<file path="config.mk">
export PLATFORM = ihp-sg13g2
export DESIGN_NAME = aes_round_sequencer
export DESIGN_NICKNAME = d
export VERILOG_FILES = /design/src/rtl/aes_round_sequencer.sv
export SDC_FILE = /design/constraint.sdc
export NUM_CORES = 1
export LEC_CHECK = 0
export BUFFER_PORTS_ARGS = -buffer_cell sg13g2_buf_2
export CORE_MARGIN = 35
export CORE_UTILIZATION = 47
export CTS_CLUSTER_DIAMETER = 30
export DETAILED_ROUTE_END_ITERATION = 16
export GPL_ROUTABILITY_DRIVEN = 0
export GPL_TIMING_DRIVEN = 0
export PLACE_DENSITY = 0.83
export SLEW_MARGIN = 40
export SYNTH_ARGS = -nofsm -noshare
export SYNTH_HDL_FRONTEND = slang
export SYNTH_SLANG_ARGS = --single-unit
</file>
<file path="constraint.sdc">
create_clock -name clk -period 1.2 [get_ports clk]
set_input_delay 0 -clock clk [delete_from_list [all_inputs] [get_ports clk]]
set_output_delay 0 -clock clk [all_outputs]
set_load 0.01 [all_outputs]
</file>
<file path="src/rtl/aes_round_sequencer.sv">
// Iterative AES-128 round sequencer: one shared round datapath reused for all NR rounds.
// Latency: ciphertext valid NR+1 cycles after the accept edge; one block per NR+2 cycles.
// Backpressure: result held in DONE until out_ready; no new block accepted until back in IDLE.
module aes_round_sequencer #(
    parameter int NR    = 10,
    parameter int BLK_W = 128
) (
    input  logic             clk,
    input  logic             rst_n,
    input  logic             in_valid,
    output logic             in_ready,
    input  logic [BLK_W-1:0] in_key,
    input  logic [BLK_W-1:0] in_data,
    output logic [BLK_W-1:0] rnd_state,
    output logic [BLK_W-1:0] rnd_key,
    output logic [3:0]       rnd_idx,
    output logic             rnd_last,
    input  logic [BLK_W-1:0] rnd_state_nx,
    input  logic [BLK_W-1:0] rnd_key_nx,
    output logic             out_valid,
    input  logic             out_ready,
    output logic [BLK_W-1:0] out_data,
    output logic             busy
);

    localparam int CNT_W = $clog2(NR + 1);
    localparam logic [CNT_W-1:0] CNT_LAST = CNT_W'(NR);
    localparam logic [CNT_W-1:0] CNT_ONE  = CNT_W'(1);

    typedef enum logic [1:0] {
        IDLE = 2'd0,
        RUN  = 2'd1,
        DONE = 2'd2
    } fsm_t;

    fsm_t             fsm_q;
    logic [BLK_W-1:0] state_q;
    logic [BLK_W-1:0] key_q;
    logic [CNT_W-1:0] cnt_q;

    // Control FSM plus the state/key/round-counter registers it steers.
    always_ff @(posedge clk or negedge rst_n) begin
        if (!rst_n) begin
            fsm_q   <= IDLE;
            state_q <= '0;
            key_q   <= '0;
            cnt_q   <= '0;
        end else begin
            case (fsm_q)
                IDLE: begin
                    // in_ready is high throughout IDLE, so in_valid alone is the accept.
                    if (in_valid) begin
                        state_q <= in_data ^ in_key;
                        key_q   <= in_key;
                        cnt_q   <= CNT_ONE;
                        fsm_q   <= RUN;
                    end
                end
                RUN: begin
                    state_q <= rnd_state_nx;
                    key_q   <= rnd_key_nx;
                    // Counter parks at NR so it never wraps past the last round.
                    if (cnt_q == CNT_LAST) begin
                        fsm_q <= DONE;
                    end else begin
                        cnt_q <= cnt_q + CNT_ONE;
                    end
                end
                DONE: begin
                    if (out_ready) begin
                        fsm_q <= IDLE;
                    end
                end
                default: fsm_q <= IDLE;
            endcase
        end
    end

    // Handshake and sideband decode straight from the state register.
    always_comb begin
        in_ready  = (fsm_q == IDLE);
        out_valid = (fsm_q == DONE);
        busy      = (fsm_q == RUN) || (fsm_q == DONE);
        rnd_state = state_q;
        rnd_key   = key_q;
        out_data  = state_q;
        rnd_idx   = 4'd0;
        rnd_last  = 1'b0;
        if (fsm_q == RUN) begin
            rnd_idx  = 4'(cnt_q);
            rnd_last = (cnt_q == CNT_LAST);
        end
    end

endmodule

</file>
==> impl_metrics.py, run 1 <==
metrics = {
    "run_status": {
        "status": "aborted with a tool error",
        "stop_stage": "global routing",
        "firstError": "[ERROR DPL-0038] Utilization greater than 100%, impossible to legalize",
    },
    "placement": {
        "io_buffer_count": 907,
        "place_ws_ns": -0.932,
        "placed_area_mm2": 0.0353,
        "dp_hpwl_mm": 107,
    },
    "synthesis": {
        "synth_top_area_share_pct": 49.2,
        "synth_cell_types": 23,
        "synthesis.nets": 1832,
        "synth.area.top_cells": "dfrbpq_1 (49%), mux2_1 (16%), a221oi_1 (7.1%)",
        "seq_area_frac_synth_pct": 49.2,
        "yosys_register_bits": 262,
        "yosysWarnings": 1,
        "mappedNetlistArea_mm2": 0.0261,
        "synth_most_common_cell": "dfrbpq_1",
        "synthFlopType": "dfrbpq_1",
        "yosysTopAreaCell": "dfrbpq_1",
        "synth_commonest_cells": "dfrbpq_1 (262), mux2_1 (223), inv_1 (132)",
        "avgSynthCellArea_um2": 19.8,
        "syn_inst": 1316,
    },
    "clocking": {
        "clock_sinks": 262,
        "ctsLongestPathBuffers": 3,
        "cts.htree.levels": 4,
        "cts_buffers": 91,
        "root_buffer": "buf_8",
    },
    "global_routing": {
        "grt_max_degree": 17,
    },
    "die": {
        "die_y_um": 306,
        "die_w_um": 306,
        "rows": 61,
        "io_pins": 908,
        "start_util_pct": 48.1,
    },
    "sta": {
        "worstEpCategory": "primary output",
        "grt-worst-endpoint": "rnd_idx[0]",
    },
}
## cells by family after synthesis
| family | after synthesis | share of synthesized area, % |
|---|---|---|
| buffers and inverters | 353 | 11.7 |
| AO/OA/AOI/OAI | 296 | 14.7 |
| flip-flops | 262 | 49.2 |
| multiplexers | 223 | 15.5 |
| XOR/XNOR | 128 | 7.12 |
| AND/OR/NAND/NOR | 54 | 1.77 |
## metrics by stage
step / std cells / hold WS, ns
2_1_floorplan: 1316 / 0.0813
3_3_place_gp: 2223 / 0.174
3_5_place_dp: 2359 / 0.170
4_1_cts: 3086 / -0.166
## what timing repair did
| action | 4_1_cts |
|---|---|
| hold buffers | 515 |
| endpoints found under the hold margin | 257 |
| pin swaps | 18 |
| endpoints found under the setup margin | 266 |
| gates resized for setup | 379 |
| setup buffers | 65 |
==> run 2, diff against run 1 <==
--- a/config.mk
+++ b/config.mk
@@ -7,12 +7,11 @@
 export LEC_CHECK = 0
 export BUFFER_PORTS_ARGS = -buffer_cell sg13g2_buf_2
 export CORE_MARGIN = 35
-export CORE_UTILIZATION = 47
-export CTS_CLUSTER_DIAMETER = 30
+export CORE_UTILIZATION = 40
 export DETAILED_ROUTE_END_ITERATION = 16
 export GPL_ROUTABILITY_DRIVEN = 0
 export GPL_TIMING_DRIVEN = 0
-export PLACE_DENSITY = 0.83
+export PLACE_DENSITY_LB_ADDON = 0.15
 export SLEW_MARGIN = 40
 export SYNTH_ARGS = -nofsm -noshare
 export SYNTH_HDL_FRONTEND = slang
==> run 2 against run 1 <==
Effect of this change: the flow now finishes, with violations (negative setup slack); synthesized cell count unchanged; synthesized area unchanged.
==> impl_metrics.py, run 2 <==
metrics = {
    "critical_path": {
        "crit_top_cell": "buf_16",
        "cp.required_ns": 1.39,
        "arrival_ns": 1.48,
        "slowest_stage": "a221oi_1",
        "startpoint_type": "register",
        "cpPeakStageDelay_ns": 0.19,
        "path_class": "register to register",
        "cp_max_fo": 8,
        "crit_chain": "buf_8 -> nand2b_2 -> buf_16 -> buf_16 -> buf_16 -> buf_16 -> buf_16 -> buf_16 -> a221oi_1 -> a21o_1",
        "critPathCaptureType": "register",
    },
    "sta": {
        "fin_ws_ns": -0.0909,
        "clock.fmax_ghz": 0.775,
        "max-slew-margin-rel_pct": 89.3,
        "setup_viol": 95,
        "rsz0062_at_grt": "true",
        "drv_fanout": 0,
        "fin_worst_skew_ns": 0.00807,
        "finalSetupTns_ns": -2.82,
        "period_share_pct": 108,
        "min_period_ns": 1.29,
        "final_max_slew_viol_count": 0,
        "hold_viol": 0,
        "worst_pin_slew_ns": 0.269,
    },
    "pwr": {
        "p_total_w": 0.0547,
        "ir_worst_vdd_v": 0.0166,
        "p_leak_nw": 1560,
        "powerDensity_mw_per_mm2": 1090,
    },
    "global_routing": {
        "grt.total_usage_pct": 16.3,
        "grt_max_degree": 9,
        "antenna_found_initial": 0,
        "grt_use_metal2_pct": 38.8,
        "busiest_layer": "Metal2",
        "grt_pass1_wl_mm": 185,
        "overflow": 0,
        "use_metal4_pct": 1.47,
        "grt_pass1_vias": 18300,
        "grt_use_metal3_pct": 26.2,
    },
    "clocking": {
        "clkLatencyLatePin_ns": 0.31,
        "ctsLongestPathBuffers": 3,
        "cts_tree": "built",
        "clock_sinks": 262,
        "cts.reportedPaths.clkPinSlew_ns": 0.03,
        "root_buffer": "buf_8",
        "cts.htree.levels": 3,
        "cts_buffers": 42,
    },
    "synthesis": {
        "synth.area.top_cells": "dfrbpq_1 (49%), mux2_1 (16%), a221oi_1 (7.1%)",
        "yosys_register_bits": 262,
        "yosysWarnings": 1,
        "synth_cell_types": 23,
        "avgSynthCellArea_um2": 19.8,
        "synth_top_area_share_pct": 49.2,
        "seq_area_frac_synth_pct": 49.2,
        "synthFlopType": "dfrbpq_1",
        "mappedNetlistArea_mm2": 0.0261,
        "syn_inst": 1316,
        "synth_commonest_cells": "dfrbpq_1 (262), mux2_1 (223), inv_1 (132)",
        "synth_most_common_cell": "dfrbpq_1",
        "yosysTopAreaCell": "dfrbpq_1",
        "synthesis.nets": 1832,
    },
    "routing": {
        "wirelength_mm": 143,
        "via_per_inst": 6.30,
        "drcViolationCount": 0,
        "drtAntennaViolNets": 0,
        "wire_per_inst_um": 48.5,
        "dr_total_vias": 18600,
        "drtIter0Drc": 1740,
        "dr.pass1.iters": 5,
    },
    "run": {
        "drv_cap": 0,
    },
    "hold_path": {
        "hold_path.class": "input pin to register",
    },
    "die": {
        "die_w_um": 325,
        "coreArea_mm2": 0.0636,
        "die-area_mm2": 0.106,
        "start_util_pct": 41.0,
        "io_pins": 908,
        "die_y_um": 325,
        "rows": 66,
        "tap_cells": 0,
    },
    "final_layout": {
        "antennaDiodeCount": 0,
        "layout_common_cells": "buf_2 (945), dlygate4sd3_1 (480), dfrbpq_1 (261), mux2_1 (220), buf_1 (202)",
        "syn2layout_area_growth_pct": 92.4,
        "nets": 3468,
        "layout_commonest_cell": "buf_2",
        "drive_gt1_share_pct": 40.7,
    },
    "run_status": {
        "violations": "negative setup slack",
        "status": "finished with violations",
    },
    "placement": {
        "io_buffer_count": 907,
        "dp_hpwl_mm": 105,
    },
}
==> run 2: cell counts after synthesis <==
Identical to the previous run, type by type.
==> run 2: cell families (layout without fill, tap and decap cells) <==
| logic type | Yosys count | in the layout | share of synthesized area [%] |
|---|---|---|---|
| compound gates | 296 | 296 | 14.7 |
| flops | 262 | 262 | 49.2 |
| simple gates | 54 | 54 | 1.77 |
| mux | 223 | 223 | 15.5 |
| buf+inv | 353 | 1995 | 11.7 |
| xor+xnor | 128 | 128 | 7.12 |
==> run 2: what timing repair did <==
| action | CTS | global route |
|---|---|---|
| pin swaps | 26 | 37 |
| hold buffers | 479 | 1 |
| endpoints found under the setup margin | 265 | 245 |
| setup buffers | 36 | 48 |
| resized for setup | 298 | 161 |
| hold endpoints to repair | 254 | 1 |
==> run 2: cell type report <==
cell class              count  area (µm²)
repair buffers           1601       21100
fillers                  2061       13400
flip-flops and latches    262       12800
multi-input cells         701       10300
plain buffers             212        3230
clock buffers              49        2030
inverters                 132         726
clock inverters             1        7.26
==> run 2: worst max-delay path, delay by kind of cell, from the launching register on <==
family | cells | cell delay (ns)
AO/OA/AOI/OAI | 2 | 0.32
buffers and inverters | 7 | 0.56
flip-flops | 1 | 0.18
AND/OR/NAND/NOR | 1 | 0.09
==> run 2: where the power goes <==
group / internal (W) / switching (W) / total, W
clock network: 0.00538 / 0.00288 / 0.00827
logic: 0.0148 / 0.0114 / 0.0262
registers: 0.0177 / 0.00257 / 0.0202
total: 0.0379 / 0.0168 / 0.0547
==> run 2: per-layer routing <==
layer   routed length (µm)  vias up
Metal4               10700       34
Metal5                 370        -
Metal2               68900     9394
Metal1                   -     7988
Metal3               63400     1208
==> run 2: through the flow <==
step	cell area [µm²]	hold slack [ns]	instances	util [%]	setup slack, ns
floorplan	26100	0.0813	1316	-	0.247
global placement	34300	0.152	2223	54.0	-2.45
detailed placement	35300	0.155	2356	55.5	-0.939
CTS	47900	0.00110	2920	75.3	-0.106
global route	50200	-0.000227	2958	79.0	-0.141
finish	50200	0.0220	2958	79.0	-0.0909
==> run 2: path summary, 6_finish.rpt <==
path                                end  cells past startpoint         start  slack (ns)
max                        out_data[83]                     10      fsm_q[0]       -0.09
min                        out_data[11]                      4   in_data[11]        0.02
max reg2reg                out_data[83]                     10      fsm_q[0]       -0.09
min reg2reg                rnd_key[118]                      2  rnd_key[118]        0.28
max in group asynchronous  out_data[85]                      5         rst_n        0.15
min in group asynchronous   rnd_key[49]                      3         rst_n        0.30
Power figures use the tool's default switching activity.
==> run 3, diff against run 2 <==
--- a/config.mk
+++ b/config.mk
@@ -6,6 +6,7 @@
 export NUM_CORES = 1
 export LEC_CHECK = 0
 export BUFFER_PORTS_ARGS = -buffer_cell sg13g2_buf_2
+export CORE_ASPECT_RATIO = 0.5
 export CORE_MARGIN = 35
 export CORE_UTILIZATION = 40
 export DETAILED_ROUTE_END_ITERATION = 16
==> constraint.sdc (replaced) <==
create_clock -name clk -period 1.2 [get_ports clk]
set_input_delay 0.24 -clock clk [delete_from_list [all_inputs] [get_ports clk]]
set_output_delay 0.24 -clock clk [all_outputs]
set_load 0.01 [all_outputs]
==> run 3 against run 2 <==
Effect of this change: the run still ends with negative setup slack unresolved; flip-flop and latch count stayed put; critical path depth is 1 higher; combinational power is 17% lower; total power is 7.7% lower; sequential power hardly changed; sequential share of layout area is 5.9 points higher; largest cell class unchanged.
==> impl_metrics.py, run 3 (same netlist as run 2, synthesis figures left out) <==
metrics = {
    "final_layout": {
        "fin_cells": 2456,
        "syn2layout_area_growth_pct": 56.5,
        "layout_commonest_cell": "buf_2",
        "finish.instance_area_mm2": 0.0408,
        "drive_gt1_share_pct": 47.9,
        "layout_common_cells": "buf_2 (943), dfrbpq_1 (260), mux2_1 (222), buf_1 (203), inv_1 (131)",
        "nets": 2966,
        "antennaDiodeCount": 0,
    },
    "hold_path": {
        "min_from": "out_ready",
        "hold_path.class": "input pin to register",
        "worstHoldEndpoint": "fsm_q[1]",
        "whs_path_depth": 2,
    },
    "global_routing": {
        "overflow": 0,
        "grt_pass1_vias": 15000,
        "grt.total_usage_pct": 13.5,
        "grt_pass1_wl_mm": 153,
        "antenna_found_initial": 0,
        "grt_max_degree": 9,
    },
    "routing": {
        "wl_metal3_mm": 44.3,
        "dr_total_vias": 14400,
        "route.metal4.wl_mm": 2.69,
        "wl_metal2_mm": 71.5,
        "drcViolationCount": 0,
        "top_layer": "Metal5",
        "dr.pass1.iters": 4,
        "drtAntennaViolNets": 0,
        "wirelength_mm": 119,
        "drtIter0Drc": 921,
        "wire_per_inst_um": 48.3,
        "via_per_inst": 5.88,
    },
    "critical_path": {
        "critPathCaptureType": "register",
        "r2r_setup_slack_ns": -0.14,
        "cp.required_ns": 1.35,
        "r2r-end": "rnd_key[80]",
        "path_class": "register to register",
        "startpoint_type": "register",
        "worst_r2r_startpoint": "fsm_q[1]",
        "cp_max_fo": 8,
        "rr_worst_depth": 11,
        "arrival_ns": 1.50,
    },
    "clocking": {
        "cts_tree": "built",
        "cts.reportedPaths.clkPinSlew_ns": 0.03,
        "clock_sinks": 262,
        "cts.htree.levels": 3,
        "ctsLongestPathBuffers": 3,
        "clkLatencyLatePin_ns": 0.27,
        "cts_buffers": 42,
        "root_buffer": "buf_16",
    },
    "sta": {
        "rsz0062_at_grt": "true",
        "setup_viol": 267,
        "max-slew-margin-rel_pct": 89.4,
        "fin_worst_skew_ns": 0.00455,
        "period_share_pct": 112,
        "final_max_slew_viol_count": 0,
        "worst_pin_slew_ns": 0.267,
        "min_period_ns": 1.34,
        "clock.fmax_ghz": 0.745,
        "hold_viol": 0,
        "fin_ws_ns": -0.143,
        "drv_fanout": 0,
    },
    "die": {
        "die-area_mm2": 0.108,
        "tap_cells": 0,
        "rows": 47,
        "die_w_um": 431,
        "coreArea_mm2": 0.0641,
        "start_util_pct": 40.7,
        "die_y_um": 251,
        "io_pins": 908,
    },
    "run_status": {
        "violations": "negative setup slack",
        "status": "finished with violations",
    },
    "pwr": {
        "p_leak_nw": 1870,
        "ir_worst_vdd_v": 0.0198,
        "powerDensity_mw_per_mm2": 1240,
    },
    "placement": {
        "placed_area_mm2": 0.0353,
        "place_ws_ns": -1.08,
        "dp_hpwl_mm": 104,
        "placed_cells": 2358,
        "io_buffer_count": 907,
    },
    "run": {
        "drv_cap": 0,
    },
}
==> run 3: cell types whose count changed in the layout (fill, tap and decap cells not counted), sizes merged <==
cell,before,now
dlygate4sd3,480,0
buf,1382,1360
==> run 3: timing repair <==
action	4_1_cts	5_1_grt
pin swaps	16	6
resized for setup	326	39
hold endpoints to repair	0	0
hold buffers	0	0
setup endpoints to repair	299	318
setup buffers	41	13
==> run 3: worst max-delay path by stage <==
stage	start	end	slack [ns]	cells after the start
CTS	fsm_q[0]	rnd_idx[0]	-0.30	10
finish	fsm_q[1]	rnd_key[80]	-0.14	11
global route	fsm_q[0]	out_data[48]	-0.22	11
floorplan	fsm_q[0]	rnd_key[100]	0.25	6
detailed placement	fsm_q[1]	rnd_key[98]	-1.08	9
global placement	rst_n	rnd_key[27]	-2.73	1
==> run 3: worst max-delay path, cell delays in order (launching register included) <==
cell	delay (ns)
dfrbpq_2	0.18
nand2b_2	0.14
buf_16	0.11
buf_16	0.07
buf_16	0.07
buf_8	0.08
buf_16	0.07
buf_16	0.07
buf_16	0.07
buf_16	0.08
mux2_2	0.16
mux2_1	0.12
==> run 3: through the flow <==
stage | hold slack [ns] | setup TNS, ns | power [W] | util [%]
CTS | 0.0928 | -25.94 | 0.0503 | 63.1
detailed placement | 0.275 | -222.45 | 0.0381 | 55.0
global route | 0.0935 | -39.98 | 0.0525 | 63.6
finish | 0.145 | -16.20 | 0.0505 | 63.6
floorplan | 0.287 | 0 | 0.0278 | -
global placement | 0.272 | -671.62 | 0.0374 | 53.5
==> run 3: area by class of cell <==
| type | instances | area (µm²) |
|---|---|---|
| clock buffers | 49 | 2220 |
| fillers | 3207 | 23300 |
| inverters | 132 | 720 |
| multi-input cells | 701 | 10300 |
| plain buffers | 217 | 2980 |
| clock inverters | 1 | 7.26 |
| repair buffers | 1094 | 11800 |
| flip-flops and latches | 262 | 12800 |
==> run 3: power by group <==
part / switching, W / internal (W) / total, W
Clock: 0.00293 / 0.00594 / 0.00887
Sequential: 0.00223 / 0.0177 / 0.0199
Combinational: 0.00963 / 0.0121 / 0.0217
==> run 3: routing by layer <==
metal   vias up  global-route usage (%)
Metal5        -                  0.0377
Metal4        4                   0.191
Metal3      320                    18.7
Metal2     7141                    37.1
Metal1     6982                       -
==> run 4, diff against run 3 <==
==> constraint.sdc (replaced) <==
create_clock -name clk -period 1.58 [get_ports clk]
set_input_delay 0.316 -clock clk [delete_from_list [all_inputs] [get_ports clk]]
set_output_delay 0.316 -clock clk [all_outputs]
set_load 0.01 [all_outputs]
==> run 4 against run 3 <==
Effect of this change: the flow now finishes without violations; sequential power decreased by 24%; worst hold slack improved by 0.069 ns; final area decreased by 7.2%; flip-flop and latch count unchanged; utilization decreased by 4.6 points; register-to-register slack improved by 0.23 ns; sequential share of layout area increased by 2.4 points; critical path depth decreased by 1; global-route usage decreased by 0.16 points; total power decreased by 29%; critical path type is now register to output pin; largest cell class is now flip-flops and latches.
==> impl_metrics.py, run 4 (same netlist as run 2, synthesis figures left out) <==
metrics = {
    "critical_path": {
        "critPathCaptureType": "output pin",
        "path_class": "register to output pin",
        "arrival_ns": 1.23,
        "cp.required_ns": 1.26,
        "cp_max_fo": 8,
        "startpoint_type": "register",
        "cpPeakStageDelay_ns": 0.19,
        "worst-path-buf-inv": 8,
        "crit_chain": "buf_8 -> nand2b_2 -> buf_8 -> buf_16 -> buf_16 -> buf_16 -> buf_8 -> buf_16 -> nor2_2 -> buf_8",
        "cpLargestDelayFamily": "buffers and inverters",
        "slowest_stage": "dfrbpq_2",
    },
    "global_routing": {
        "grt_pass1_wl_mm": 151,
        "grt_pass1_vias": 14800,
        "grt.total_usage_pct": 13.4,
        "antenna_found_initial": 0,
        "overflow": 0,
        "grt_max_degree": 9,
    },
    "pwr": {
        "ir_worst_vdd_v": 0.0168,
        "powerDensity_mw_per_mm2": 946,
        "p_leak_nw": 1950,
        "p_total_w": 0.0358,
    },
    "sta": {
        "period_share_pct": 98.1,
        "finalSetupTns_ns": 0,
        "max-slew-margin-rel_pct": 86.7,
        "worst_pin_slew_ns": 0.334,
        "final_max_slew_viol_count": 0,
        "hold_viol": 0,
        "setup_viol": 0,
        "fin_worst_skew_ns": 0.00390,
        "rsz0062_at_grt": "true",
        "min_period_ns": 1.55,
        "clock.fmax_ghz": 0.645,
        "drv_fanout": 0,
    },
    "routing": {
        "drtIter0Drc": 925,
        "wirelength_mm": 117,
        "dr.pass1.iters": 4,
        "dr_total_vias": 14200,
        "wire_per_inst_um": 48.6,
        "via_per_inst": 5.88,
        "drcViolationCount": 0,
        "drtAntennaViolNets": 0,
    },
    "clocking": {
        "cts.htree.levels": 3,
        "cts.reportedPaths.clkPinSlew_ns": 0.02,
        "cts_buffers": 42,
        "clock_sinks": 262,
        "root_buffer": "buf_16",
        "ctsLongestPathBuffers": 3,
        "cts_tree": "built",
        "clkLatencyLatePin_ns": 0.27,
    },
    "final_layout": {
        "nets": 2922,
        "regArea_mm2": 0.0128,
        "layout_commonest_cell": "buf_2",
        "drive_gt1_share_pct": 45.0,
        "multiInputGateArea_mm2": 0.0102,
        "antennaDiodeCount": 0,
        "layout_common_cells": "buf_2 (975), dfrbpq_1 (260), buf_1 (237), mux2_1 (223), inv_1 (132)",
        "fin_cells": 2412,
        "post-route-util_pct": 59.1,
        "fillers": 3433,
        "syn2layout_area_growth_pct": 45.1,
    },
    "placement": {
        "placed_cells": 2358,
        "io_buffer_count": 907,
        "dp_hpwl_mm": 104,
    },
    "die": {
        "rows": 47,
        "start_util_pct": 40.7,
        "die-area_mm2": 0.108,
        "die_y_um": 251,
        "die_w_um": 431,
        "coreArea_mm2": 0.0641,
        "io_pins": 908,
        "tap_cells": 0,
    },
    "run_status": {
        "status": "finished, final reports clean",
    },
    "hold_path": {
        "hold_path.class": "input pin to register",
    },
    "run": {
        "drv_cap": 0,
    },
}
[run 4: where the power goes]
group	internal (W)	total (W)	switching, W
Combinational	0.00707	0.0140	0.00693
Sequential	0.0134	0.0151	0.00168
Clock	0.00451	0.00673	0.00222
[run 4: worst register-to-register path: stages, from the launching register on]
cell and delay, ns:
dfrbpq_2 0.18, buf_8 0.08, nand2b_2 0.04, buf_8 0.07, buf_16 0.08, buf_16 0.08, buf_16 0.08, buf_8 0.08
buf_1 0.28, mux2_1 0.28, mux2_1 0.13
[run 4: worst paths after layout]
| check | startpoint | to | slack, ns | cells after the start |
|---|---|---|---|---|
| worst max-delay path | fsm_q[0] | rnd_idx[0] | 0.03 | 10 |
| worst min-delay path | out_ready | fsm_q[1] | 0.21 | 2 |
| worst max register to register | fsm_q[0] | rnd_key[98] | 0.09 | 10 |
| worst min register to register | rnd_key[123] | rnd_key[123] | 0.28 | 2 |
| max in group asynchronous | rst_n | rnd_key[21] | 0.19 | 6 |
| min in group asynchronous | rst_n | rnd_key[70] | 0.71 | 3 |
[run 4: repair_timing]
item | in CTS | in global routing
hold endpoints to repair | 0 | 0
setup endpoints to repair | 247 | 144
hold buffers | 0 | 0
pin swaps | 2 | 1
gates cloned | 0 | 0
setup buffers | 3 | 1
gates resized for setup | 35 | 25
[run 4: area by class of cell]
type / instances / area share (%)
Timing Repair Buffer: 1046 / 25.0
Buffer: 221 / 6.30
Sequential cell: 262 / 33.9
Clock inverter: 1 / 0.0192
Inverter: 132 / 1.90
Multi-Input combinational cell: 701 / 27.0
Clock buffer: 49 / 5.87
[run 4: stage by stage]
| stage | cell area [µm²] | setup slack (ns) | hold WS [ns] |
|---|---|---|---|
| after floorplan | 26100 | 0.569 | 0.287 |
| after global placement | 34300 | -2.43 | 0.272 |
| after detailed placement | 35300 | -0.698 | 0.275 |
| after CTS | 37800 | -0.0725 | 0.169 |
| after global routing | 37900 | -0.0897 | 0.170 |
| final | 37900 | 0.0296 | 0.214 |
[run 4: routing by layer]
metal   GRT usage, %  wire length (µm)
Metal2          36.6             70900
Metal5        0.0377                85
Metal4         0.191              2590
Metal3          18.5             43700
